File: config.mk
export PLATFORM = asap7
export DESIGN_NAME = i2c_master_arbiter_flat
export DESIGN_NICKNAME = d
export VERILOG_FILES = /design/src/rtl/i2c_master_arbiter_if.sv /design/src/rtl/i2c_master_arbiter.sv /design/src/flat_wrapper.sv
export SDC_FILE = /design/constraint.sdc
export NUM_CORES = 1
export LEC_CHECK = 0
export ABC_AREA = 0
export BUFFER_PORTS_ARGS = -buffer_cell BUFx2_ASAP7_75t_R
export CELL_PAD_IN_SITES_DETAIL_PLACEMENT = 0
export CELL_PAD_IN_SITES_GLOBAL_PLACEMENT = 2
export CORE_MARGIN = 3
export CORE_UTILIZATION = 26
export CORNER = BC
export CTS_BUF_LIST = BUFx8_ASAP7_75t_R BUFx16f_ASAP7_75t_R
export DETAILED_ROUTE_END_ITERATION = 6
export GPL_ROUTABILITY_DRIVEN = 0
export PLACE_DENSITY_LB_ADDON = 0.1
export SLEW_MARGIN = 25
export SYNTH_ARGS = -nofsm -noshare
export SYNTH_HDL_FRONTEND = slang
export SYNTH_SLANG_ARGS = --single-unit
File: constraint.sdc
# times in ps, capacitances in fF
create_clock -name clock -period 205 [get_ports clock]
set_input_delay 0 -clock clock [delete_from_list [all_inputs] [get_ports clock]]
set_output_delay 0 -clock clock [all_outputs]
set_load 1 [all_outputs]
File: src/rtl/i2c_master_arbiter_if.sv
// i2c_master_arbiter_if: bundles the requester-side and I2cMaster-side
// signals of the I2C master arbiter.
// Modport "master" is the arbiter's view (it is the sole driver of the
// I2cMaster inputs); modport "slave" is the view of the surrounding logic
// (requesters plus the I2cMaster instance).
// Optional: I2C_ARBITER_LOCK_EN adds the per-requester lock vector.
interface i2c_master_arbiter_if #(
  parameter int NumRequesters  = 3,
  parameter int MaxBytesToSend = 16,
  parameter int MaxBytesToRead = 16
);
  localparam int SendCountWidth = $clog2(MaxBytesToSend) + 1;
  localparam int ReadCountWidth = $clog2(MaxBytesToRead) + 1;

  // Requester side
  logic [NumRequesters-1:0]                  request;
  logic [NumRequesters*7-1:0]                address;
  logic [NumRequesters*SendCountWidth-1:0]   nrOfBytesToSend;
  logic [NumRequesters*MaxBytesToSend*8-1:0] bytesToSend;
  logic [NumRequesters*ReadCountWidth-1:0]   nrOfBytesToRead;
`ifdef I2C_ARBITER_LOCK_EN
  logic [NumRequesters-1:0]                  lock;
`endif
  logic [NumRequesters-1:0]                  grant;
  logic [NumRequesters-1:0]                  done;
  logic [MaxBytesToRead*8-1:0]               bytesRead;
  logic                                      statusNoAck;
  logic                                      statusClockStretchTimeout;
  logic                                      statusStartTimeout;

  // I2cMaster side
  logic                                      masterStart;
  logic [6:0]                                masterAddress;
  logic [SendCountWidth-1:0]                 masterNrOfBytesToSend;
  logic [MaxBytesToSend*8-1:0]               masterBytesToSend;
  logic [ReadCountWidth-1:0]                 masterNrOfBytesToRead;
  logic [MaxBytesToRead*8-1:0]               masterBytesToRead;
  logic                                      masterReady;
  logic                                      masterClockStretchTimeoutReached;
  logic                                      masterNoAcknowledge;

  modport master (
`ifdef I2C_ARBITER_LOCK_EN
    input  lock,
`endif
    input  request, address, nrOfBytesToSend, bytesToSend, nrOfBytesToRead,
    output grant, done, bytesRead,
    output statusNoAck, statusClockStretchTimeout, statusStartTimeout,
    output masterStart, masterAddress, masterNrOfBytesToSend,
    output masterBytesToSend, masterNrOfBytesToRead,
    input  masterBytesToRead, masterReady,
    input  masterClockStretchTimeoutReached, masterNoAcknowledge
  );

  modport slave (
`ifdef I2C_ARBITER_LOCK_EN
    output lock,
`endif
    output request, address, nrOfBytesToSend, bytesToSend, nrOfBytesToRead,
    input  grant, done, bytesRead,
    input  statusNoAck, statusClockStretchTimeout, statusStartTimeout,
    input  masterStart, masterAddress, masterNrOfBytesToSend,
    input  masterBytesToSend, masterNrOfBytesToRead,
    output masterBytesToRead, masterReady,
    output masterClockStretchTimeoutReached, masterNoAcknowledge
  );
endinterface

File: src/rtl/i2c_master_arbiter.sv
// i2c_master_arbiter: round-robin arbiter sharing one I2cMaster between
// several requesters. Latches the winner's transaction fields, fires a single
// start pulse, follows masterReady low then high, and hands read data and
// status back with a one-cycle done pulse to the owner.
// Optional feature macro: I2C_ARBITER_LOCK_EN (lock vector keeps the
// round-robin pointer on a locked owner for up to 4 consecutive transactions).
module i2c_master_arbiter #(
  parameter int NumRequesters      = 3,
  parameter int MaxBytesToSend     = 16,
  parameter int MaxBytesToRead     = 16,
  parameter int StartTimeoutCycles = 4096
) (
  input  logic                 clock,
  input  logic                 reset,
  i2c_master_arbiter_if.master bus
);
  localparam int SendCountWidth = $clog2(MaxBytesToSend) + 1;
  localparam int ReadCountWidth = $clog2(MaxBytesToRead) + 1;
  localparam int IndexWidth     = $clog2(NumRequesters);
  localparam int TimerWidth     = $clog2(StartTimeoutCycles) + 1;
`ifdef I2C_ARBITER_LOCK_EN
  localparam int LockLimit      = 4;
`endif

  typedef enum logic [2:0] {
    Idle,
    Launch,
    WaitBusy,
    WaitDone,
    Complete
  } state_t;

  state_t                  state;
  logic [IndexWidth-1:0]   pointer;
  logic [IndexWidth-1:0]   owner;
  logic [TimerWidth-1:0]   waitCounter;
`ifdef I2C_ARBITER_LOCK_EN
  logic [2:0]              lockCount;
`endif

  // Per-requester views of the packed input buses
  logic [6:0]                  addressArray   [NumRequesters];
  logic [SendCountWidth-1:0]   sendCountArray [NumRequesters];
  logic [MaxBytesToSend*8-1:0] sendDataArray  [NumRequesters];
  logic [ReadCountWidth-1:0]   readCountArray [NumRequesters];

  // Candidate gi is the requester gi places after the pointer (wrapped)
  logic [NumRequesters-1:0] candidateValid;
  logic [IndexWidth-1:0]    candidateIndex [NumRequesters];

  for (genvar gi = 0; gi < NumRequesters; gi++) begin : gRequester
    logic [IndexWidth:0] sum;

    assign addressArray[gi]   = bus.address[gi*7 +: 7];
    assign sendCountArray[gi] = bus.nrOfBytesToSend[gi*SendCountWidth +: SendCountWidth];
    assign sendDataArray[gi]  = bus.bytesToSend[gi*MaxBytesToSend*8 +: MaxBytesToSend*8];
    assign readCountArray[gi] = bus.nrOfBytesToRead[gi*ReadCountWidth +: ReadCountWidth];

    assign sum = {1'b0, pointer} + (IndexWidth+1)'(gi);
    assign candidateIndex[gi] = (sum >= (IndexWidth+1)'(NumRequesters))
                              ? IndexWidth'(sum - (IndexWidth+1)'(NumRequesters))
                              : IndexWidth'(sum);
    assign candidateValid[gi] = bus.request[candidateIndex[gi]];
  end

  logic                     anyRequest;
  logic [IndexWidth-1:0]    winner;
  logic [NumRequesters-1:0] winnerOneHot;
  logic [IndexWidth-1:0]    nextPointer;

  // Pick the nearest requesting candidate at or after the pointer
  always_comb begin
    anyRequest = |candidateValid;
    winner     = candidateIndex[0];
    for (int k = NumRequesters - 1; k >= 0; k--) begin
      if (candidateValid[k]) begin
        winner = candidateIndex[k];
      end
    end
  end

  assign winnerOneHot = {{(NumRequesters-1){1'b0}}, 1'b1} << winner;
  assign nextPointer  = (owner == IndexWidth'(NumRequesters - 1)) ? '0 : owner + 1'b1;

  // Transaction FSM with registered requester and master outputs
  always_ff @(posedge clock) begin
    if (!reset) begin
      state                         <= Idle;
      pointer                       <= '0;
      owner                         <= '0;
      waitCounter                   <= '0;
`ifdef I2C_ARBITER_LOCK_EN
      lockCount                     <= '0;
`endif
      bus.grant                     <= '0;
      bus.done                      <= '0;
      bus.bytesRead                 <= '0;
      bus.statusNoAck               <= 1'b0;
      bus.statusClockStretchTimeout <= 1'b0;
      bus.statusStartTimeout        <= 1'b0;
      bus.masterStart               <= 1'b0;
      bus.masterAddress             <= '0;
      bus.masterNrOfBytesToSend     <= '0;
      bus.masterBytesToSend         <= '0;
      bus.masterNrOfBytesToRead     <= '0;
    end else begin
      // Start and done are single-cycle pulses
      bus.masterStart <= 1'b0;
      bus.done        <= '0;

      case (state)
        Idle: begin
          if (anyRequest) begin
            owner                     <= winner;
            bus.grant                 <= winnerOneHot;
            bus.masterAddress         <= addressArray[winner];
            bus.masterNrOfBytesToSend <= sendCountArray[winner];
            bus.masterBytesToSend     <= sendDataArray[winner];
            bus.masterNrOfBytesToRead <= readCountArray[winner];
            bus.masterStart           <= 1'b1;
`ifdef I2C_ARBITER_LOCK_EN
            // A different owner breaks any locked run
            if (winner != owner) begin
              lockCount <= '0;
            end
`endif
            state <= Launch;
          end
        end

        Launch: begin
          waitCounter <= '0;
          state       <= WaitBusy;
        end

        WaitBusy: begin
          if (!bus.masterReady) begin
            state <= WaitDone;
          end else if (waitCounter == TimerWidth'(StartTimeoutCycles - 1)) begin
            // Master never acknowledged the start: report and release
            bus.statusStartTimeout        <= 1'b1;
            bus.statusNoAck               <= 1'b0;
            bus.statusClockStretchTimeout <= 1'b0;
            bus.done                      <= bus.grant;
            state                         <= Complete;
          end else begin
            waitCounter <= waitCounter + 1'b1;
          end
        end

        WaitDone: begin
          if (bus.masterReady) begin
            bus.bytesRead                 <= bus.masterBytesToRead;
            bus.statusNoAck               <= bus.masterNoAcknowledge;
            bus.statusClockStretchTimeout <= bus.masterClockStretchTimeoutReached;
            bus.statusStartTimeout        <= 1'b0;
            bus.done                      <= bus.grant;
            state                         <= Complete;
          end
        end

        Complete: begin
          bus.grant <= '0;
`ifdef I2C_ARBITER_LOCK_EN
          // Locked owner keeps the pointer, but only for a bounded run
          if (bus.lock[owner] && (lockCount < 3'(LockLimit - 1))) begin
            pointer   <= owner;
            lockCount <= lockCount + 1'b1;
          end else begin
            pointer   <= nextPointer;
            lockCount <= '0;
          end
`else
          pointer <= nextPointer;
`endif
          state <= Idle;
        end

        default: begin
          state <= Idle;
        end
      endcase
    end
  end
endmodule

File: src/flat_wrapper.sv
// flat-port wrapper written by rule: the top's interface ports become plain ports
module i2c_master_arbiter_flat 
#(
  parameter int NumRequesters      = 3,
  parameter int MaxBytesToSend     = 16,
  parameter int MaxBytesToRead     = 16,
  parameter int StartTimeoutCycles = 4096
)
  (clock, reset, bus_request, bus_address, bus_nrOfBytesToSend, bus_bytesToSend, bus_nrOfBytesToRead, bus_grant, bus_done, bus_bytesRead, bus_statusNoAck, bus_statusClockStretchTimeout, bus_statusStartTimeout, bus_masterStart, bus_masterAddress, bus_masterNrOfBytesToSend, bus_masterBytesToSend, bus_masterNrOfBytesToRead, bus_masterBytesToRead, bus_masterReady, bus_masterClockStretchTimeoutReached, bus_masterNoAcknowledge);
  i2c_master_arbiter_if #(.NumRequesters(NumRequesters), .MaxBytesToSend(MaxBytesToSend), .MaxBytesToRead(MaxBytesToRead)) bus_i ();
  input  logic clock;
  input  logic reset;
  input wire logic [$bits(bus_i.request)-1:0] bus_request;
  input wire logic [$bits(bus_i.address)-1:0] bus_address;
  input wire logic [$bits(bus_i.nrOfBytesToSend)-1:0] bus_nrOfBytesToSend;
  input wire logic [$bits(bus_i.bytesToSend)-1:0] bus_bytesToSend;
  input wire logic [$bits(bus_i.nrOfBytesToRead)-1:0] bus_nrOfBytesToRead;
  output wire logic [$bits(bus_i.grant)-1:0] bus_grant;
  output wire logic [$bits(bus_i.done)-1:0] bus_done;
  output wire logic [$bits(bus_i.bytesRead)-1:0] bus_bytesRead;
  output wire logic [$bits(bus_i.statusNoAck)-1:0] bus_statusNoAck;
  output wire logic [$bits(bus_i.statusClockStretchTimeout)-1:0] bus_statusClockStretchTimeout;
  output wire logic [$bits(bus_i.statusStartTimeout)-1:0] bus_statusStartTimeout;
  output wire logic [$bits(bus_i.masterStart)-1:0] bus_masterStart;
  output wire logic [$bits(bus_i.masterAddress)-1:0] bus_masterAddress;
  output wire logic [$bits(bus_i.masterNrOfBytesToSend)-1:0] bus_masterNrOfBytesToSend;
  output wire logic [$bits(bus_i.masterBytesToSend)-1:0] bus_masterBytesToSend;
  output wire logic [$bits(bus_i.masterNrOfBytesToRead)-1:0] bus_masterNrOfBytesToRead;
  input wire logic [$bits(bus_i.masterBytesToRead)-1:0] bus_masterBytesToRead;
  input wire logic [$bits(bus_i.masterReady)-1:0] bus_masterReady;
  input wire logic [$bits(bus_i.masterClockStretchTimeoutReached)-1:0] bus_masterClockStretchTimeoutReached;
  input wire logic [$bits(bus_i.masterNoAcknowledge)-1:0] bus_masterNoAcknowledge;
  assign bus_i.request = bus_request;
  assign bus_i.address = bus_address;
  assign bus_i.nrOfBytesToSend = bus_nrOfBytesToSend;
  assign bus_i.bytesToSend = bus_bytesToSend;
  assign bus_i.nrOfBytesToRead = bus_nrOfBytesToRead;
  assign bus_grant = bus_i.grant;
  assign bus_done = bus_i.done;
  assign bus_bytesRead = bus_i.bytesRead;
  assign bus_statusNoAck = bus_i.statusNoAck;
  assign bus_statusClockStretchTimeout = bus_i.statusClockStretchTimeout;
  assign bus_statusStartTimeout = bus_i.statusStartTimeout;
  assign bus_masterStart = bus_i.masterStart;
  assign bus_masterAddress = bus_i.masterAddress;
  assign bus_masterNrOfBytesToSend = bus_i.masterNrOfBytesToSend;
  assign bus_masterBytesToSend = bus_i.masterBytesToSend;
  assign bus_masterNrOfBytesToRead = bus_i.masterNrOfBytesToRead;
  assign bus_i.masterBytesToRead = bus_masterBytesToRead;
  assign bus_i.masterReady = bus_masterReady;
  assign bus_i.masterClockStretchTimeoutReached = bus_masterClockStretchTimeoutReached;
  assign bus_i.masterNoAcknowledge = bus_masterNoAcknowledge;
  i2c_master_arbiter #(.NumRequesters(NumRequesters), .MaxBytesToSend(MaxBytesToSend), .MaxBytesToRead(MaxBytesToRead), .StartTimeoutCycles(StartTimeoutCycles)) u_core (.clock(clock), .reset(reset), .bus(bus_i));
endmodule
File: asap7_excerpts/config.mk
# Some lines of asap7/config.mk
# A value set with ?= is a default, which the design's own settings replace.
export DONT_USE_CELLS          = *x1p*_ASAP7* *xp*_ASAP7*
export DONT_USE_CELLS          += SDF* ICG*
export PLACE_DENSITY ?= 0.60
export MIN_ROUTING_LAYER       ?= M2
export MIN_CLK_ROUTING_LAYER   ?= M4
export MAX_ROUTING_LAYER       ?= M7
File: asap7_excerpts/tech.lef
# Some lines of asap7/lef/asap7_tech_1x_201209.lef
LAYER M2
  TYPE ROUTING ;
  DIRECTION HORIZONTAL ;
  WIDTH 0.018 ;
  PITCH 0.045 0.036 ;
END M2
LAYER M3
  TYPE ROUTING ;
  DIRECTION VERTICAL ;
  PITCH 0.036 ;
  WIDTH 0.018 ;
END M3
LAYER M4
  TYPE ROUTING ;
  DIRECTION HORIZONTAL ;
  PITCH 0.048 ;
  WIDTH 0.024 ;
END M4
LAYER M5
  TYPE ROUTING ;
  DIRECTION VERTICAL ;
  PITCH 0.048 ;
  WIDTH 0.024 ;
END M5
LAYER M6
  TYPE ROUTING ;
  DIRECTION HORIZONTAL ;
  PITCH 0.064 ;
  WIDTH 0.032 ;
END M6
LAYER M7
  TYPE ROUTING ;
  DIRECTION VERTICAL ;
  PITCH 0.064 ;
  WIDTH 0.032 ;
  TYPE ROUTING ;
  DIRECTION VERTICAL ;
END M7
# Some lines of asap7/lef/asap7sc7p5t_28_R_1x_220121a.lef
SITE asap7sc7p5t
  CLASS CORE ;
  SIZE 0.054 BY 0.270 ;
END asap7sc7p5t
File: asap7_excerpts/setRC.tcl
# Some lines of asap7/setRC.tcl
# Resistance in kohm and capacitance in fF, per um of wire. Final timing uses extracted values instead.
set_layer_rc -layer M2 -resistance 4.62311E-02 -capacitance 1.84542E-01
set_layer_rc -layer M3 -resistance 3.63251E-02 -capacitance 1.53955E-01
set_layer_rc -layer M4 -resistance 2.03083E-02 -capacitance 1.89434E-01
set_layer_rc -layer M5 -resistance 1.93005E-02 -capacitance 1.71593E-01
set_layer_rc -layer M6 -resistance 1.18619E-02 -capacitance 1.76146E-01
set_layer_rc -layer M7 -resistance 1.25311E-02 -capacitance 1.47030E-01
set_wire_rc -signal -resistance 3.23151E-02 -capacitance 1.73323E-01
set_wire_rc -clock -resistance 5.13971E-02 -capacitance 1.44549E-01
File: asap7_excerpts/cells.lib
/* An excerpt, not the whole library; the values are those that the flow read. It holds, for a
   selection of cell families, the type with the most total area after synthesis of run 1. It also
   covers part of the worst setup path after layout of run 1. Delay tables are given for some arcs
   of that path, cut to the rows and columns near its slews and loads. Where several tables fit an
   arc's edges, the slowest sets its delay; tables that set no delay on this path are left out. All
   files have the units and conditions of the first. Everything else is left out. */
/* asap7/lib/NLDM/asap7sc7p5t_AO_RVT_FF_nldm_211120.lib.gz */
library (asap7sc7p5t_AO_RVT_FF_nldm_211120) {
  delay_model : table_lookup;
  capacitive_load_unit (1,ff);
  leakage_power_unit : "1pW";
  time_unit : "1ps";
  voltage_unit : "1V";
  input_threshold_pct_fall : 50;
  input_threshold_pct_rise : 50;
  nom_temperature : 0;
  nom_voltage : 0.77;
  output_threshold_pct_fall : 50;
  output_threshold_pct_rise : 50;
  slew_lower_threshold_pct_fall : 10;
  slew_lower_threshold_pct_rise : 10;
  slew_upper_threshold_pct_fall : 90;
  slew_upper_threshold_pct_rise : 90;
  operating_conditions (PVT_0P77V_0C) {
    process : 1;
    temperature : 0;
    voltage : 0.77;
  }
  lu_table_template (delay_template_7x7_x1) {
    variable_1 : input_net_transition;
    variable_2 : total_output_net_capacitance;
  }
  cell (AO21x1_ASAP7_75t_R) {
    area : 0.08748;
    leakage_power () {
      value : 82.0151;
    }
    pin (Y) {
      direction : output;
      function : "(A1 * A2) + (B)";
    }
    pin (A1) {
      direction : input;
      capacitance : 0.620008;
    }
    pin (A2) {
      direction : input;
      capacitance : 0.634173;
    }
    pin (B) {
      direction : input;
      capacitance : 0.634463;
    }
  }
  cell (AO22x2_ASAP7_75t_R) {
    area : 0.1458;
    pin (Y) {
      direction : output;
      function : "(A1 * A2) + (B1 * B2)";
      timing () {
        related_pin : "A1";
        timing_sense : positive_unate;
        timing_type : combinational;
        when : "(A2 * !B1 * B2)";
        cell_fall (delay_template_7x7_x1) {
          index_1 ("20, 40, 80");
          index_2 ("1.44, 2.88");
          values ( \
            "22.8872, 25.4005", \
            "26.8614, 29.446", \
            "32.8339, 35.5281" \
          );
        }
      }
    }
    pin (A1) {
      direction : input;
      capacitance : 0.572704;
    }
    pin (A2) {
      direction : input;
      capacitance : 0.622443;
    }
    pin (B1) {
      direction : input;
      capacitance : 0.609381;
    }
    pin (B2) {
      direction : input;
      capacitance : 0.648766;
    }
  }
}
/* asap7/lib/NLDM/asap7sc7p5t_INVBUF_RVT_FF_nldm_220122.lib.gz */
library (asap7sc7p5t_INVBUF_RVT_FF_nldm_211120) {
  lu_table_template (delay_template_7x7_x1) {
    variable_1 : input_net_transition;
    variable_2 : total_output_net_capacitance;
  }
  cell (BUFx10_ASAP7_75t_R) {
    area : 0.20412;
    pin (Y) {
      direction : output;
      function : "A";
      timing () {
        related_pin : "A";
        timing_sense : positive_unate;
        timing_type : combinational;
        cell_fall (delay_template_7x7_x1) {
          index_1 ("10, 20");
          index_2 ("23.04, 46.08");
          values ( \
            "23.202, 29.4263", \
            "26.5795, 32.8028" \
          );
        }
      }
    }
    pin (A) {
      direction : input;
      capacitance : 1.3354;
    }
  }
  cell (BUFx3_ASAP7_75t_R) {
    area : 0.08748;
    pin (Y) {
      direction : output;
      function : "A";
      timing () {
        related_pin : "A";
        timing_sense : positive_unate;
        timing_type : combinational;
        cell_fall (delay_template_7x7_x1) {
          index_1 ("20, 40");
          index_2 ("1.44, 2.88");
          values ( \
            "16.8735, 18.4813", \
            "21.4569, 23.1935" \
          );
        }
      }
    }
    pin (A) {
      direction : input;
      capacitance : 0.693513;
    }
  }
}
/* asap7/lib/NLDM/asap7sc7p5t_OA_RVT_FF_nldm_211120.lib.gz */
library (asap7sc7p5t_OA_RVT_FF_nldm_211120) {
  lu_table_template (delay_template_7x7_x1) {
    variable_1 : input_net_transition;
    variable_2 : total_output_net_capacitance;
  }
  cell (OA21x2_ASAP7_75t_R) {
    area : 0.10206;
    pin (Y) {
      direction : output;
      function : "(A1 * B) + (A2 * B)";
      timing () {
        related_pin : "A2";
        timing_sense : positive_unate;
        timing_type : combinational;
        cell_fall (delay_template_7x7_x1) {
          index_1 ("5, 10");
          index_2 ("1.44, 2.88");
          values ( \
            "16.8908, 19.3758", \
            "18.2879, 20.7219" \
          );
        }
      }
    }
    pin (A1) {
      direction : input;
      capacitance : 0.618357;
    }
    pin (A2) {
      direction : input;
      capacitance : 0.64849;
    }
    pin (B) {
      direction : input;
      capacitance : 0.636321;
    }
  }
  cell (OA33x2_ASAP7_75t_R) {
    area : 0.1458;
    pin (Y) {
      direction : output;
      function : "(A1 * B1) + (A1 * B2) + (A1 * B3) + (A2 * B1) + (A2 * B2) + (A2 * B3) + (A3 * B1) + (A3 * B2) + (A3 * B3)";
      timing () {
        related_pin : "A2";
        timing_sense : positive_unate;
        timing_type : combinational;
        when : "(!A1 * !A3 * B1 * B2 * !B3)";
        cell_fall (delay_template_7x7_x1) {
          index_1 ("5, 10, 20");
          index_2 ("5.76, 11.52");
          values ( \
            "36.9134, 45.1831", \
            "38.0249, 46.3101", \
            "40.2773, 48.5627" \
          );
        }
      }
    }
    pin (A1) {
      direction : input;
      capacitance : 0.578531;
    }
    pin (A2) {
      direction : input;
      capacitance : 0.549407;
    }
    pin (A3) {
      direction : input;
      capacitance : 0.613542;
    }
    pin (B1) {
      direction : input;
      capacitance : 0.612837;
    }
    pin (B2) {
      direction : input;
      capacitance : 0.593412;
    }
    pin (B3) {
      direction : input;
      capacitance : 0.648884;
    }
  }
  cell (OAI22x1_ASAP7_75t_R) {
    area : 0.1458;
    leakage_power () {
      value : 120.078;
    }
    pin (Y) {
      direction : output;
      function : "(!A1 * !A2) + (!B1 * !B2)";
    }
    pin (A1) {
      direction : input;
      capacitance : 1.19764;
    }
    pin (A2) {
      direction : input;
      capacitance : 1.33519;
    }
    pin (B1) {
      direction : input;
      capacitance : 1.10439;
    }
    pin (B2) {
      direction : input;
      capacitance : 1.24926;
    }
  }
}
/* asap7/lib/NLDM/asap7sc7p5t_SIMPLE_RVT_FF_nldm_211120.lib.gz */
library (asap7sc7p5t_SIMPLE_RVT_FF_nldm_250407) {
  lu_table_template (delay_template_7x7) {
    variable_1 : input_net_transition;
    variable_2 : total_output_net_capacitance;
  }
  cell (AND3x4_ASAP7_75t_R) {
    area : 0.20412;
    pin (Y) {
      direction : output;
      function : "(A * B * C)";
      timing () {
        related_pin : "B";
        timing_sense : positive_unate;
        timing_type : combinational;
        cell_fall (delay_template_7x7) {
          index_1 ("20, 40, 80");
          index_2 ("5.76, 11.52");
          values ( \
            "26.1985, 30.3186", \
            "32.3238, 36.4965", \
            "41.3224, 45.7147" \
          );
        }
      }
    }
    pin (A) {
      direction : input;
      capacitance : 1.08526;
    }
    pin (B) {
      direction : input;
      capacitance : 1.04071;
    }
    pin (C) {
      direction : input;
      capacitance : 1.07619;
    }
  }
  cell (AND4x1_ASAP7_75t_R) {
    area : 0.10206;
    cell_leakage_power : 60.849;
    leakage_power () {
      value : 60.849;
    }
    pin (Y) {
      direction : output;
      function : "(A * B * C * D)";
    }
    pin (A) {
      direction : input;
      capacitance : 0.65759;
    }
    pin (B) {
      direction : input;
      capacitance : 0.613859;
    }
    pin (C) {
      direction : input;
      capacitance : 0.612111;
    }
    pin (D) {
      direction : input;
      capacitance : 0.630056;
    }
  }
}
/* asap7/lib/NLDM/asap7sc7p5t_SEQ_RVT_FF_nldm_220123.lib */
library (asap7sc7p5t_SEQ_RVT_FF_nldm_220123) {
  lu_table_template (delay_template_7x7) {
    variable_1 : input_net_transition;
    variable_2 : total_output_net_capacitance;
  }
  cell (DFFHQNx1_ASAP7_75t_R) {
    area : 0.2916;
    leakage_power () {
      value : 150.698;
    }
    pin (QN) {
      direction : output;
      function : "IQN";
      timing () {
        related_pin : "CLK";
        timing_sense : non_unate;
        timing_type : rising_edge;
        cell_fall (delay_template_7x7) {
          index_1 ("10, 20, 40");
          index_2 ("1.44, 2.88, 5.76");
          values ( \
            "37.3171, 43.095, 51.954", \
            "40.0331, 45.8049, 54.6668", \
            "43.9543, 49.7248, 58.5865" \
          );
        }
      }
    }
    pin (CLK) {
      direction : input;
      capacitance : 0.52201;
    }
    pin (D) {
      direction : input;
      capacitance : 0.62135;
    }
    ff (IQN,IQNN) {
      clocked_on : "CLK";
      next_state : "!D";
    }
  }
}
# ---- Use of the excerpt's cells after synthesis of run 1
# lib_cell count total_area_um2
set synth_cell_usage {}
lappend synth_cell_usage {DFFHQNx1 303 88.355}
lappend synth_cell_usage {AO21x1 276 24.144}
lappend synth_cell_usage {OAI22x1 147 21.433}
lappend synth_cell_usage {AND4x1 149 15.207}
lappend synth_cell_usage {AO22x2 51 7.436}
lappend synth_cell_usage {BUFx3 22 1.925}
lappend synth_cell_usage {OA21x2 11 1.123}
lappend synth_cell_usage {AND3x4 1 0.204}
lappend synth_cell_usage {OA33x2 1 0.146}
lappend synth_cell_usage {{types not in the excerpt (28)} 946 76.939}
lappend synth_cell_usage {{all cells} 1907 236.910}

# ---- Slew, load and delay along the final worst setup path of run 1
# Loads are pin plus wire capacitance. Wire resistance can move a delay away from a plain table lookup.
dict set report layout_launch {
  kind {register to register}
  launch_clock_arrival_ps 69.8
}
# lib_cell pins edge_in_out wire_delay_in_ps in_slew_ps fanout load_fF arc_delay_ps out_arrival_ps
set layout_path_arcs {}
lappend layout_path_arcs {DFFHQNx1 {CLK to QN} {rise to fall} 0.0 14.2 4 2.79 43.8 113.5}
lappend layout_path_arcs {BUFx3 {A to Y} {fall to fall} 0.1 24.6 2 2.06 18.6 132.3}
lappend layout_path_arcs {OA21x2 {A2 to Y} {fall to fall} 0.1 7.4 1 0.62 16.2 148.5}
lappend layout_path_arcs {OA33x2 {A2 to Y} {fall to fall} 0.0 6.0 6 6.39 37.8 186.4}
lappend layout_path_arcs {AND3x4 {B to Y} {fall to fall} 0.4 25.4 5 8.08 28.9 215.6}
lappend layout_path_arcs {BUFx10 {A to Y} {fall to fall} 1.4 17.3 31 25.68 20.8 237.8}
lappend layout_path_arcs {AO22x2 {A1 to Y} {fall to fall} 16.7 55.1 1 0.70 27.8 282.2}
dict set report layout_capture {
  t_arrival_ps 282.3
  required_ps 272.6
  path_slack_ps -9.7
}

==> flow_results.org, run 1 <==
** Routing
- # DRC :: 0
- Detailed router's first-iteration violation count :: 496
- The first detailed-routing pass took 4 iterations.
- Mean routed wirelength per cell :: just under 3 um
- Total via count after detailed routing :: roughly 28000
- Overall routed net length :: 12900 um
- Dividing the detail-routed via count by the number of cells gives 6.56.
- DRT antenna net count :: 0

** Setup path
- The critical path is of the reg -> reg type.
- The worst setup path is captured at a flip-flop.
- R2R setup slack :: -10 ps
- Setup crit start kind :: flip-flop
- Arrival time of the worst setup path :: 282 ps
- End of the worst register-to-register path :: u_core.bus.masterNrOfBytesToSend[0]
- For the worst setup path, the data required time is roughly 270 ps.
- Number of cells traversed by the worst register-to-register path :: 6
- Of all nets on the critical path, the largest fanout is 31.
- The worst register-to-register path begins at u_core.pointer[0].

** Logic synthesis
- In this run the mean area of a mapped cell was around 0.12 sq um.
- The top cell type by area accounts for a little under two fifths of the synthesized area.
- Async SR Flop Fraction :: 0%
- Post-Syn Nets :: 2478
- The mapped netlist covers 237 sq um.
- The cell count after synthesis came out at around 1900.
- The largest total area in the synthesized netlist belongs to DFFHQNx1_ASAP7_75t_R.
- The share of the Yosys chip area taken by registers is 37.3%.
- Top post-synthesis cells by area :: DFFHQNx1_ASAP7_75t_R 37%, AO21x1_ASAP7_75t_R 10%, OAI22x1_ASAP7_75t_R 9.0%
- For this run, the number of Yosys warnings is 1.
- Most used flip-flop cell after synthesis :: DFFHQNx1_ASAP7_75t_R
- The number of different library cells used by synthesis comes to 37.
- Synthesis inferred a little over 300 register bits.

** Floorplanning
- Core area :: 895 sq um
- After floorplanning, the core was divided into 110 placement rows.
- Chip Width :: ~36 um
- Die Area :: around 0.0013 sq mm
- Effective utilization at floorplan :: between 20% and 30%
- During I/O placement, the number of pins put on the boundary was between 800 and 900.
- Die span in y :: between 30 and 40 um

** Hold path
- Counting instances, the worst hold path has a depth of 4.
- Min-Delay Startpoint :: bus_bytesToSend[93]
- Worst Hold Path EP :: u_core.bus.masterBytesToSend[93]
- Worst Hold Class :: in -> reg

** Clock tree
- The tree built by TritonCTS fans out to between 300 and 400 sinks.
- Clock-pin slew was measured on the worst setup and hold paths at 17 ps.
- Number of buffers on the longest clock path :: 3
- Clock latency of the later-clocked register in the worst-skew pair :: 71 ps
- Counting the buffers created by CTS gives 19.
- CTS tree :: done
- The tree is rooted in a BUFx8_ASAP7_75t_R.
- Htree depth :: 1

** STA
- After layout, the minimum clock period comes to about 210 ps.
- Headroom to the max-slew limit came out at about 68%.
- On the final layout, the worst hold slack is -36.5 ps.
- Timing would allow up to roughly 4.7 GHz.
- Setup violations remaining at the end of the flow were counted as around 90.
- Across all setup checks in the final design, the least slack found is -9.70 ps.
- Share of the cycle needed by the critical path after routing :: 105%
- Setup repair after global routing could not meet its margin everywhere.
- Slew at the pin closest to its max-slew limit :: slightly above 100 ps
- The number of hold violations in the final report came to 145.
- Max-slew violations :: 0
- Worst-case clock skew :: just under 7 ps

** Pwr
- Final Total Pwr :: 7.67 mW
- For this design the ratio of total power to cell area is around 18000 mW/mm^2.
- IR analysis of the VDD net gives a maximum drop of around 6.3 mV.
- Static power due to leakage :: about 270 nW

** Place
- Number of placed instances with taps included :: 2970
- Post-detail-place hpwl :: 10000 um
- Placed cell areas :: a little over 300 sq um
- Count of buffers inserted at the top-level ports :: between 800 and 900

** Final layout
- The finished layout holds between 4000 and 5000 standard cells, fillers aside.
- Commonest cells after routing, fill and taps aside :: 2180 x BUFx2_ASAP7_75t_R, 303 x DFFHQNx1_ASAP7_75t_R, 301 x INVx1_ASAP7_75t_R
- Leaving out fill and tap cells, the most frequent cell in the layout is BUFx2_ASAP7_75t_R.
- The finished cells cover around 420 sq um.
- Final core area utilization :: 46.6%
- At the end of the flow, the number of nets in the layout was 4625.
- In the final layout, the share of cells above drive strength 1 is between 60% and 70%.
- Compared with the post-synthesis result, the final layout area differs by 76.2%.
- Ant. Diodes :: 0

** Global routing
- The first global-routing pass estimated between 15000 and 20000 um of wire.
- In the global route stage, overall resource usage came out at about a tenth.
- Number of global-route vias before repair :: roughly 23000
- Overall overflow remaining after global route :: 0
- Entering global routing, the biggest net connects 55 pins.

** Outcome
- The final reports fail on hold timing, setup timing.
- The run finished, with violations left.

** Job
- Max-cap violations in this run came to 0.
-- through the flow --
stage,worst slack [ps],setup TNS (ps)
floorplan,2.51,0
global placement,-7.45,-217
detailed placement,-6.17,-302
CTS,-1.74,-17.7
global route,-13.5,-893
finish,-9.70,-406
-- cell families (layout without fill, tap and decap cells) --
group	after synthesis	after routing	share of synthesized area, %
xor gates and xnor gates	5	5	0.338
and+or+nand+nor	363	364	14.6
AOI/OAI and AO/OA	725	725	35.3
DFF	303	303	37.3
buffers and inverters	511	2668	12.5
-- worst max-delay path: stages, from the launching register on --
cell and delay, ps:
DFFHQNx1_ASAP7_75t_R 44, BUFx3_ASAP7_75t_R 19, OA21x2_ASAP7_75t_R 16, OA33x2_ASAP7_75t_R 38, AND3x4_ASAP7_75t_R 29, BUFx10_ASAP7_75t_R 21
AO22x2_ASAP7_75t_R 28
-- registers in the layout, summed over array words and instances, names as in the netlist, 3 cells and up --
register and flops:
u_core.bus.grant 3, u_core.state 3, u_core.bus.masterAddress 7, u_core.bus.masterNrOfBytesToRead 5, u_core.bus.masterBytesToSend 128, u_core.bus.bytesRead 128, u_core.bus.done 3, u_core.waitCounter 13
u_core.bus.masterNrOfBytesToSend 5
-- layout make-up --
type | instances | area, sq um
Clock buffer | 28 | 7.67
Tap cell | 276 | 8.05
Inverter | 303 | 13.3
Multi-Input combinational cell | 1094 | 120
Fill cell | 4916 | 477
Sequential cell | 303 | 88.4
Clock inverter | 4 | 0.262
Timing Repair Buffer | 2333 | 180
-- report_power, final --
group	internal, mW	switching [mW]
Sequential	2.60	0.149
Clock	1.05	0.888
Combinational	1.60	1.39
-- synthesized netlist by cell type, types with 3 or more instances --
cell,count
NOR2x1_ASAP7_75t_R,8
OA211x2_ASAP7_75t_R,134
OA21x2_ASAP7_75t_R,11
AND2x2_ASAP7_75t_R,11
AO22x1_ASAP7_75t_R,94
BUFx3_ASAP7_75t_R,22
AO22x2_ASAP7_75t_R,51
OR3x1_ASAP7_75t_R,13
BUFx2_ASAP7_75t_R,176
DFFHQNx1_ASAP7_75t_R,303
INVx1_ASAP7_75t_R,302
NAND2x1_ASAP7_75t_R,152
OR2x2_ASAP7_75t_R,3
OAI21x1_ASAP7_75t_R,5
AND3x1_ASAP7_75t_R,16
AO21x1_ASAP7_75t_R,276
XNOR2x2_ASAP7_75t_R,5
AND4x1_ASAP7_75t_R,149
OAI22x1_ASAP7_75t_R,147
BUFx6f_ASAP7_75t_R,9
-- worst max path at each step --
| stage | cells after the start | slack (ps) | endpoint | start |
|---|---|---|---|---|
| floorplan | 7 | 3 | u_core.bus.grant[0] | u_core.pointer[0] |
| global placement | 7 | -7 | u_core.bus.masterBytesToSend[13] | u_core.pointer[0] |
| detailed placement | 7 | -6 | u_core.bus.masterBytesToSend[11] | u_core.pointer[0] |
| CTS | 7 | -2 | u_core.bus.grant[1] | u_core.pointer[0] |
| global route | 6 | -13 | u_core.bus.masterAddress[1] | u_core.pointer[0] |
| finish | 6 | -10 | u_core.bus.masterNrOfBytesToSend[0] | u_core.pointer[0] |
-- layer usage --
layer / GRT usage [%] / routed length, um / vias to the layer above
M5: 7.82 / 1380 / 2
M6: 0 / 0 / 0
M2: 20.4 / 4390 / 14960
M1: - / - / 11013
M7: 0 / 0 / -
M4: 8.74 / 2050 / 517
M3: 16.8 / 5070 / 1987
-- timing repair --
action	4_1_cts	5_1_grt
cloned	1	4
endpoints found under the setup margin	66	206
setup buffers	2	4
hold buffers	604	724
pin swaps	0	77
hold endpoints to repair	302	275
resized for setup	13	63
Note: power is estimated with default switching activity, not from simulation.
==> inputs of run 2 (changes only) <==
- SKIP_CTS_REPAIR_TIMING: not set -> 1
==> run 2 against run 1 <==
Final cell count down 16%. Power is 4.0% lower. Global-route usage down 0.22 points. The flow still finishes with violations (hold timing, setup timing). Non-clock buffer count down 715. Combinational power decreased by 10%.
==> flow_results.org, run 2 (synthesis results as in run 1) <==
** Outcome
- Status: finished, violations left (unchanged).
- Violated checks :: hold timing, setup timing (unchanged)

** Final layout
- Top flop regs :: u_core.bus.bytesRead x128, u_core.bus.masterBytesToSend x128, u_core.waitCounter x13 (unchanged)
- Post-layout net count :: 3909 (was 4625)
- The number of standard cells in the layout, taps in and fillers out is 3625 (was 4341).
- Share of cells above drive strength 1 :: 57.2% (was 64.7%)
- Layout-stage area growth over the synthesis result :: 54.4% (was 76.2%)
- The most common cell after layout, fill and taps aside is BUFx2_ASAP7_75t_R (unchanged).
- Final core area utilization :: 40.9% (was 46.6%)
- The number of fillers in the final layout was 4901 (was 4916).
- The antenna cell count was 0 (unchanged).
- Commonest cells after routing, fill and taps aside: 1458 x BUFx2_ASAP7_75t_R, 303 x DFFHQNx1_ASAP7_75t_R, 301 x INVx1_ASAP7_75t_R (was 2180 x BUFx2_ASAP7_75t_R, 303 x DFFHQNx1_ASAP7_75t_R, 301 x INVx1_ASAP7_75t_R).

** Pwr
- The peak ir drop on the vdd network came to 6.12 mV (was 6.25 mV).
- Portion of total power attributed to the clock network :: 26.3% (was 25.3%)
- Pwr/cell area :: 20200 mW/mm^2 (was 18400 mW/mm^2)
- The internal cell power was 5.02 mW (was 5.25 mW).
- The relative contribution of combinational cells to total power was 36.4% (was 39.0%).
- Sequential Power Share :: 37.3% (was 35.8%)
- The switching power total was 2.35 mW (was 2.43 mW).
- Net switching fraction of the power :: 31.9% (was 31.6%)
- The leakage power is 237 nW (was 268 nW).

** Routing
- The number of iterations in the first detailed-routing pass was 4 (unchanged).
- The final wirelength is 12400 um (was 12900 um).
- The remaining number of nets flagged by the antenna check after routing came to 0 (unchanged).
- The post-route M2 wirelength is 4220 um (was 4390 um).
- The number of remaining DRC errors is 0 (unchanged).
- The average vias per placed instance is 6.92 (was 6.56).
- The average detailed-routed wire length per instance is 3.42 um (was 2.97 um).
- The initial DRC count is 476 (was 496).
- Routed M4 length :: 2110 um (was 2050 um)
- The number of vias after detailed routing was 25068 (was 28479).
- The wire length on M3 is 4600 um (was 5070 um).

** Hold path
- The class of the most critical hold timing path was in -> reg (unchanged).
- The worst-case hold path end point was u_core.bus.masterBytesToSend[46] (was u_core.bus.masterBytesToSend[93]).
- The start point of the worst hold path is bus_bytesToSend[302] (was bus_bytesToSend[93]).
- Cell depth of the worst min-delay path :: 4 (unchanged)

** STA
- Slew at the pin closest to its max-slew limit :: 97.4 ps (was 101 ps)
- Fmax :: 4.67 GHz (was 4.66 GHz)
- The final period demand of the worst path is 214 ps (was 215 ps).
- The final setup violation count was 113 (was 91).
- The share of the cycle needed by the critical path after routing is 105% (about the same).
- Max_slew headroom :: 69.6% (was 68.5%)
- Unrepaired setup endpoints after global routing: yes (unchanged).
- The final hold slack was -42.0 ps (was -36.5 ps).
- Final hold violation count :: 275 (was 145)
- Fin worst setup slack :: -9.32 ps (was -9.70 ps)
- Max-slew violations :: 0 (unchanged)
- Worst-case clock skew :: 6.62 ps (was 6.80 ps)

** Setup path
- The arrival time reported for the critical path endpoint came to 280 ps (was 282 ps).
- The startpoint of the worst-slack reg-to-reg timing path is u_core.pointer[0] (unchanged).
- The worst reg-to-reg path cell count is 6 (unchanged).
- Launching instance or port of the critical path :: u_core.pointer[0] (unchanged)
- Setup crit start kind :: flip-flop (unchanged)
- End of the worst register-to-register path :: u_core.bus.masterBytesToSend[60] (was u_core.bus.masterNrOfBytesToSend[0])
- The stage delay of the slowest cell on the critical path is 43 ps (was 44 ps).
- Max stage delay cell, worst path :: DFFHQNx1_ASAP7_75t_R (unchanged)
- Critical-path cell list :: BUFx3, OA21x2, OA33x2, AND3x4, BUFx12f, AO22x1 (was BUFx3, OA21x2, OA33x2, AND3x4, BUFx10, AO22x2)
- Type of the setup path with the least slack :: reg -> reg (unchanged)
- The endpoint kind of the worst setup timing path is a flip-flop (unchanged).
- Critical Path RT :: 271 ps (was 273 ps)
- The setup slack of the worst register-to-register path came to -9 ps (was -10 ps).
- Max Fanout on Critical Path :: 43 (was 31)

** Floorplanning
- Die Area :: 0.00131 sq mm (unchanged)
- The number of rows created at floorplan came to 110 (unchanged).
- The core region area was 895 sq um (unchanged).
- The initial standard-cell utilization of the core came to 26.5% (unchanged).
- The count of pins on the block boundary came to 854 (unchanged).
- Chip Width :: 36.2 um (unchanged)
- Die span in y :: 36.2 um (unchanged)

** Clock tree
- The number of buffers created by CTS was 19 (unchanged).
- CTS sink count :: 303 (unchanged)
- The cell at the root of the clock tree is BUFx8_ASAP7_75t_R (unchanged).
- The clock input transition at the sequential cells of the worst setup and hold paths came to 15 ps (was 17 ps).
- Htree depth :: 1 (unchanged)
- Number of buffers on the longest clock path :: 3 (unchanged)
- Clock latency of the later-clocked register in the worst-skew pair :: 71 ps (about the same)
- The CTS tree was done (unchanged).

** Global routing
- Total Routing Usage GR :: 10.5% (was 10.7%)
- Overall overflow remaining after global route :: 0 (unchanged)
- Wire length of the first global-routing pass :: 16000 um (was 16600 um)
- The largest net degree at the start of global routing is 55 (unchanged).
- The number of global-route vias before repair came to 20608 (was 23487).

** Place
- The count of placed standard cells including taps came to 2970 (unchanged).
- The placement-stage worst setup slack is -6.17 ps (unchanged).
- The sum of net half-perimeters after detailed placement is 10000 um (unchanged).
- Count of buffers inserted at the top-level ports :: 853 (unchanged)

** Job
- The number of maximum-capacitance constraint violations came to 0 (unchanged).
[run 2: changes by cell type in the layout (fill, tap and decap cells not counted), sizes merged]
cell / delta
NAND2: -1
BUF: -715
[run 2: worst max-delay path by stage]
stage,to,cells after the start
after floorplan,u_core.bus.grant[0],7
after global placement,u_core.bus.masterBytesToSend[13],7
after detailed placement,u_core.bus.masterBytesToSend[11],7
after CTS,u_core.bus.masterBytesToSend[13],7
after global routing,u_core.bus.masterBytesToSend[35],7
final,u_core.bus.masterBytesToSend[60],6
[run 2: critical path, delay by kind of cell, from the launching register on]
kind,cells,cell delay [ps]
AND/OR/NAND/NOR,1,30
buffers and inverters,2,36
AO/OA/AOI/OAI,3,82
flip-flops,1,43
[run 2: cell type report]
cell class	instances	area [sq um]	share of cell area, %
Inverter	303	13.3	3.63
Tap cell	276	8.05	2.20
Sequential cell	303	88.4	24.2
Clock buffer	28	7.67	2.10
Timing Repair Buffer	1618	128	34.9
Clock inverter	4	0.262	0.0718
Multi-Input combinational cell	1093	121	33.0
[run 2: metal layers]
| metal | up-vias | global-route usage [%] | part of all wire (%) |
|---|---|---|---|
| M3 | 1742 | 15.3 | 37 |
| M7 | - | 0 | 0 |
| M6 | 0 | 0 | 0 |
| M2 | 13229 | 18.9 | 34 |
| M4 | 515 | 10.2 | 17 |
| M1 | 9580 | - | - |
| M5 | 2 | 8.81 | 12 |
[run 2: power by group through the flow]
stage / combinational (mW) / clock [mW] / sequential, mW
floorplan: 1.49 / 0 / 2.80
global placement: 2.33 / 0 / 2.82
detailed placement: 2.33 / 0 / 2.82
CTS: 2.33 / 1.97 / 2.75
global route: 2.82 / 2.03 / 2.75
finish: 2.69 / 1.94 / 2.75
[run 2: through the flow]
| stage | setup TNS (ps) | instance area [sq um] | power [mW] |
|---|---|---|---|
| global route | -1252 | 366 | 7.60 |
| floorplan | 0 | 237 | 4.30 |
| global placement | -217 | 308 | 5.15 |
| detailed placement | -302 | 308 | 5.15 |
| finish | -524 | 366 | 7.37 |
| CTS | -120 | 316 | 7.05 |
==> inputs of run 3 (changes only) <==
- CELL_PAD_IN_SITES_GLOBAL_PLACEMENT: 2 -> 1
- CORE_UTILIZATION: 26 -> 33
==> run 3 against run 2 <==
The flow still finishes with violations (hold timing, setup timing). Critical path depth is 1 higher. Non-clock buffer count is 8 lower. Via count is 0.66% higher. Register-to-register slack hardly changed. Critical path type unchanged. Die area is 18% lower. Combinational power hardly changed. Largest power group unchanged. Sequential power hardly changed. Sequential share of layout area is 0.071 points higher.
==> flow_results.org, run 3 (synthesis results as in run 1) <==
** Clock tree
- TritonCTS buffer count :: 18 (was 19)
- The cell at the root of the clock tree was BUFx8_ASAP7_75t_R (unchanged).
- Clock-pin slew on the worst setup and hold paths :: 16 ps (was 15 ps)
- CTS tree :: done (unchanged)
- The clock net sink count was 303 (unchanged).
- The worst-case clock buffer depth was 3 (unchanged).
- Htree depth :: 1 (unchanged)
- The clock insertion delay at the later pin of the skew report came to 73 ps (was 71 ps).

** Place
- Post-detail-place hpwl :: 9180 um (was 10000 um)
- The count of placed standard cells including taps is 2931 (was 2970).
- The number of I/O port buffers came to 853 (unchanged).
- The placement-stage worst setup slack came to -8.23 ps (was -6.17 ps).
- The post-detailed-placement cell area is 307 sq um (was 308 sq um).

** Setup path
- The endpoint kind of the worst setup timing path is a flip-flop (unchanged).
- Max stage delay on crit path :: 43 ps (about the same)
- Kind of cell with the highest combined delay on the critical path :: simple AND/OR/NAND/NOR gates (was compound AO/OA/AOI/OAI gates)
- Max Fanout on Critical Path :: 30 (was 43)
- The most numerous cell type found on the critical path is BUFx6f_ASAP7_75t_R.
- The startpoint kind of the worst setup timing path is a flip-flop (unchanged).
- Arrival time of the worst setup path :: 281 ps (was 280 ps)
- Sum of buffers and inverters on the critical path :: 2 (unchanged)
- The critical path required time was 270 ps (was 271 ps).
- Critical-path cell list: AND2x2, OR3x4, BUFx6f, BUFx6f, AND4x1, AO21x1, AO22x2 (was BUFx3, OA21x2, OA33x2, AND3x4, BUFx12f, AO22x1).
- The library cell contributing the largest single delay on the critical path is DFFHQNx1_ASAP7_75t_R (unchanged).
- The type of the worst setup path was reg -> reg (unchanged).

** STA
- Slew at the pin closest to its max-slew limit :: 250 ps (was 97.4 ps)
- Worst-case clock skew :: 6.97 ps (was 6.62 ps)
- Unrepaired setup endpoints after global routing :: yes (unchanged)
- Final hold violation count :: 275 (unchanged)
- Share of the cycle needed by the critical path after routing :: 105% (about the same)
- The final setup violation count was 68 (was 113).
- Max-slew violations :: 0 (unchanged)
- The final period demand of the worst path was 216 ps (was 214 ps).
- Fmax :: 4.64 GHz (was 4.67 GHz)
- The worst max-slew margin expressed relative to the limit is 21.9% (was 69.6%).
- Fin worst setup slack :: -10.7 ps (was -9.32 ps)
- The total negative slack came to -221 ps (was -524 ps).
- The final hold slack was -43.1 ps (was -42.0 ps).

** Routing
- The initial DRC count was 298 (was 476).
- The average detailed-routed wire length per instance was 3.23 um (was 3.42 um).
- # DRC :: 0 (unchanged)
- The remaining number of nets flagged by the antenna check after routing was 0 (unchanged).
- The post-route M2 wirelength is 3620 um (was 4220 um).
- The number of vias after detailed routing was 25234 (was 25068).
- The number of iterations in the first detailed-routing pass was 4 (unchanged).
- Routed M4 length :: 2060 um (was 2110 um)
- The final wirelength came to 11600 um (was 12400 um).
- Via/cell ratio :: 7.03 (was 6.92)
- The wire length on M3 was 4420 um (was 4600 um).

** Final layout
- Commonest cells after routing, fill and taps aside: 1452 x BUFx2_ASAP7_75t_R, 302 x INVx1_ASAP7_75t_R, 302 x DFFHQNx1_ASAP7_75t_R (was 1458 x BUFx2_ASAP7_75t_R, 303 x DFFHQNx1_ASAP7_75t_R, 301 x INVx1_ASAP7_75t_R).
- Cell area after layout :: 365 sq um (was 366 sq um)
- Top flop regs: u_core.bus.bytesRead x128, u_core.bus.masterBytesToSend x128, u_core.waitCounter x13 (unchanged).
- Final core area utilization :: 51.6% (was 40.9%)
- The most common cell after layout, fill and taps aside is BUFx2_ASAP7_75t_R (unchanged).
- The antenna cell count was 0 (unchanged).
- Post-route insts no fill :: 3587 (was 3625)
- The ratio of cells with drive above 1 in the final layout is 56.4% (was 57.2%).
- Post-layout net count :: 3900 (was 3909)
- Layout-stage area growth over the synthesis result :: 53.9% (was 54.4%)

** Floorplanning
- The die extent in y was 32.8 um (was 36.2 um).
- The count of pins on the block boundary is 854 (unchanged).
- The die outline width came to 32.8 um (was 36.2 um).
- The full die area was 0.00108 sq mm (was 0.00131 sq mm).
- Core area :: 707 sq um (was 895 sq um)
- Effective utilization at floorplan :: 33.5% (was 26.5%)
- Number of standard-cell rows in the floorplan :: 98 (was 110)

** Global routing
- The final global-route overflow total is 0 (unchanged).
- Wire length of the first global-routing pass :: 14900 um (was 16000 um)
- Number of global-route vias before repair :: 20678 (was 20608)
- Maximum number of pins on one net before global-route repair :: 112 (was 55)
- Total Routing Usage GR :: 11.7% (was 10.5%)

** Outcome
- Violated checks :: hold timing, setup timing (unchanged)
- Status :: finished, violations left (unchanged)

** Pwr
- Static power due to leakage :: 237 nW (about the same)
- Final Total Pwr :: 7.25 mW (was 7.37 mW)
- The power per standard cell area came to 19900 mW/mm^2 (was 20200 mW/mm^2).
- The peak ir drop on the vdd network is 11.5 mV (was 6.12 mV).

** Job
- # Max-Cap Violations :: 0 (unchanged)

** Hold path
- Worst Hold Class :: in -> reg (unchanged)
## run 3: worst paths after layout
check	cells after the start	from	slack, ps	to
hold reg to reg	2	u_core.bus.grant[1]	44	u_core.bus.done[1]
setup / recovery	7	u_core.pointer[0]	-11	u_core.bus.masterNrOfBytesToRead[1]
setup reg to reg	7	u_core.pointer[0]	-11	u_core.bus.masterNrOfBytesToRead[1]
hold / removal	4	bus_bytesToSend[296]	-43	u_core.bus.masterBytesToSend[40]
## run 3: layer usage
metal  global-route usage, %  up-vias  share of wire (%)
M7                         0        -                  0
M6                         0        2                  0
M5                      10.5        6                 13
M4                      10.8      611                 18
M3                      17.3     1949                 38
M2                      20.8    13103                 31
M1                         -     9563                  -
## run 3: cell type report
cell class / count / area (sq um)
timing repair buffer: 1610 / 129
inverter: 303 / 13.3
clock buffer: 24 / 6.82
fill: 3975 / 343
clock inverter: 8 / 0.846
multi-input combinational: 1093 / 120
tap: 246 / 7.17
sequential: 303 / 88.4
## run 3: tightest hold or removal path, stage by stage
cell	delay [ps]
BUFx2_ASAP7_75t_R	11
NAND2x1_ASAP7_75t_R	9
OAI22x1_ASAP7_75t_R	6
AO22x1_ASAP7_75t_R	14
## run 3: power breakdown
part / switching [mW] / leakage, nW / internal, mW
sequential: 0.149 / 49.6 / 2.60
combinational: 1.29 / 180 / 1.38
clock: 0.878 / 7.28 / 0.958
total: 2.32 / 237 / 4.93
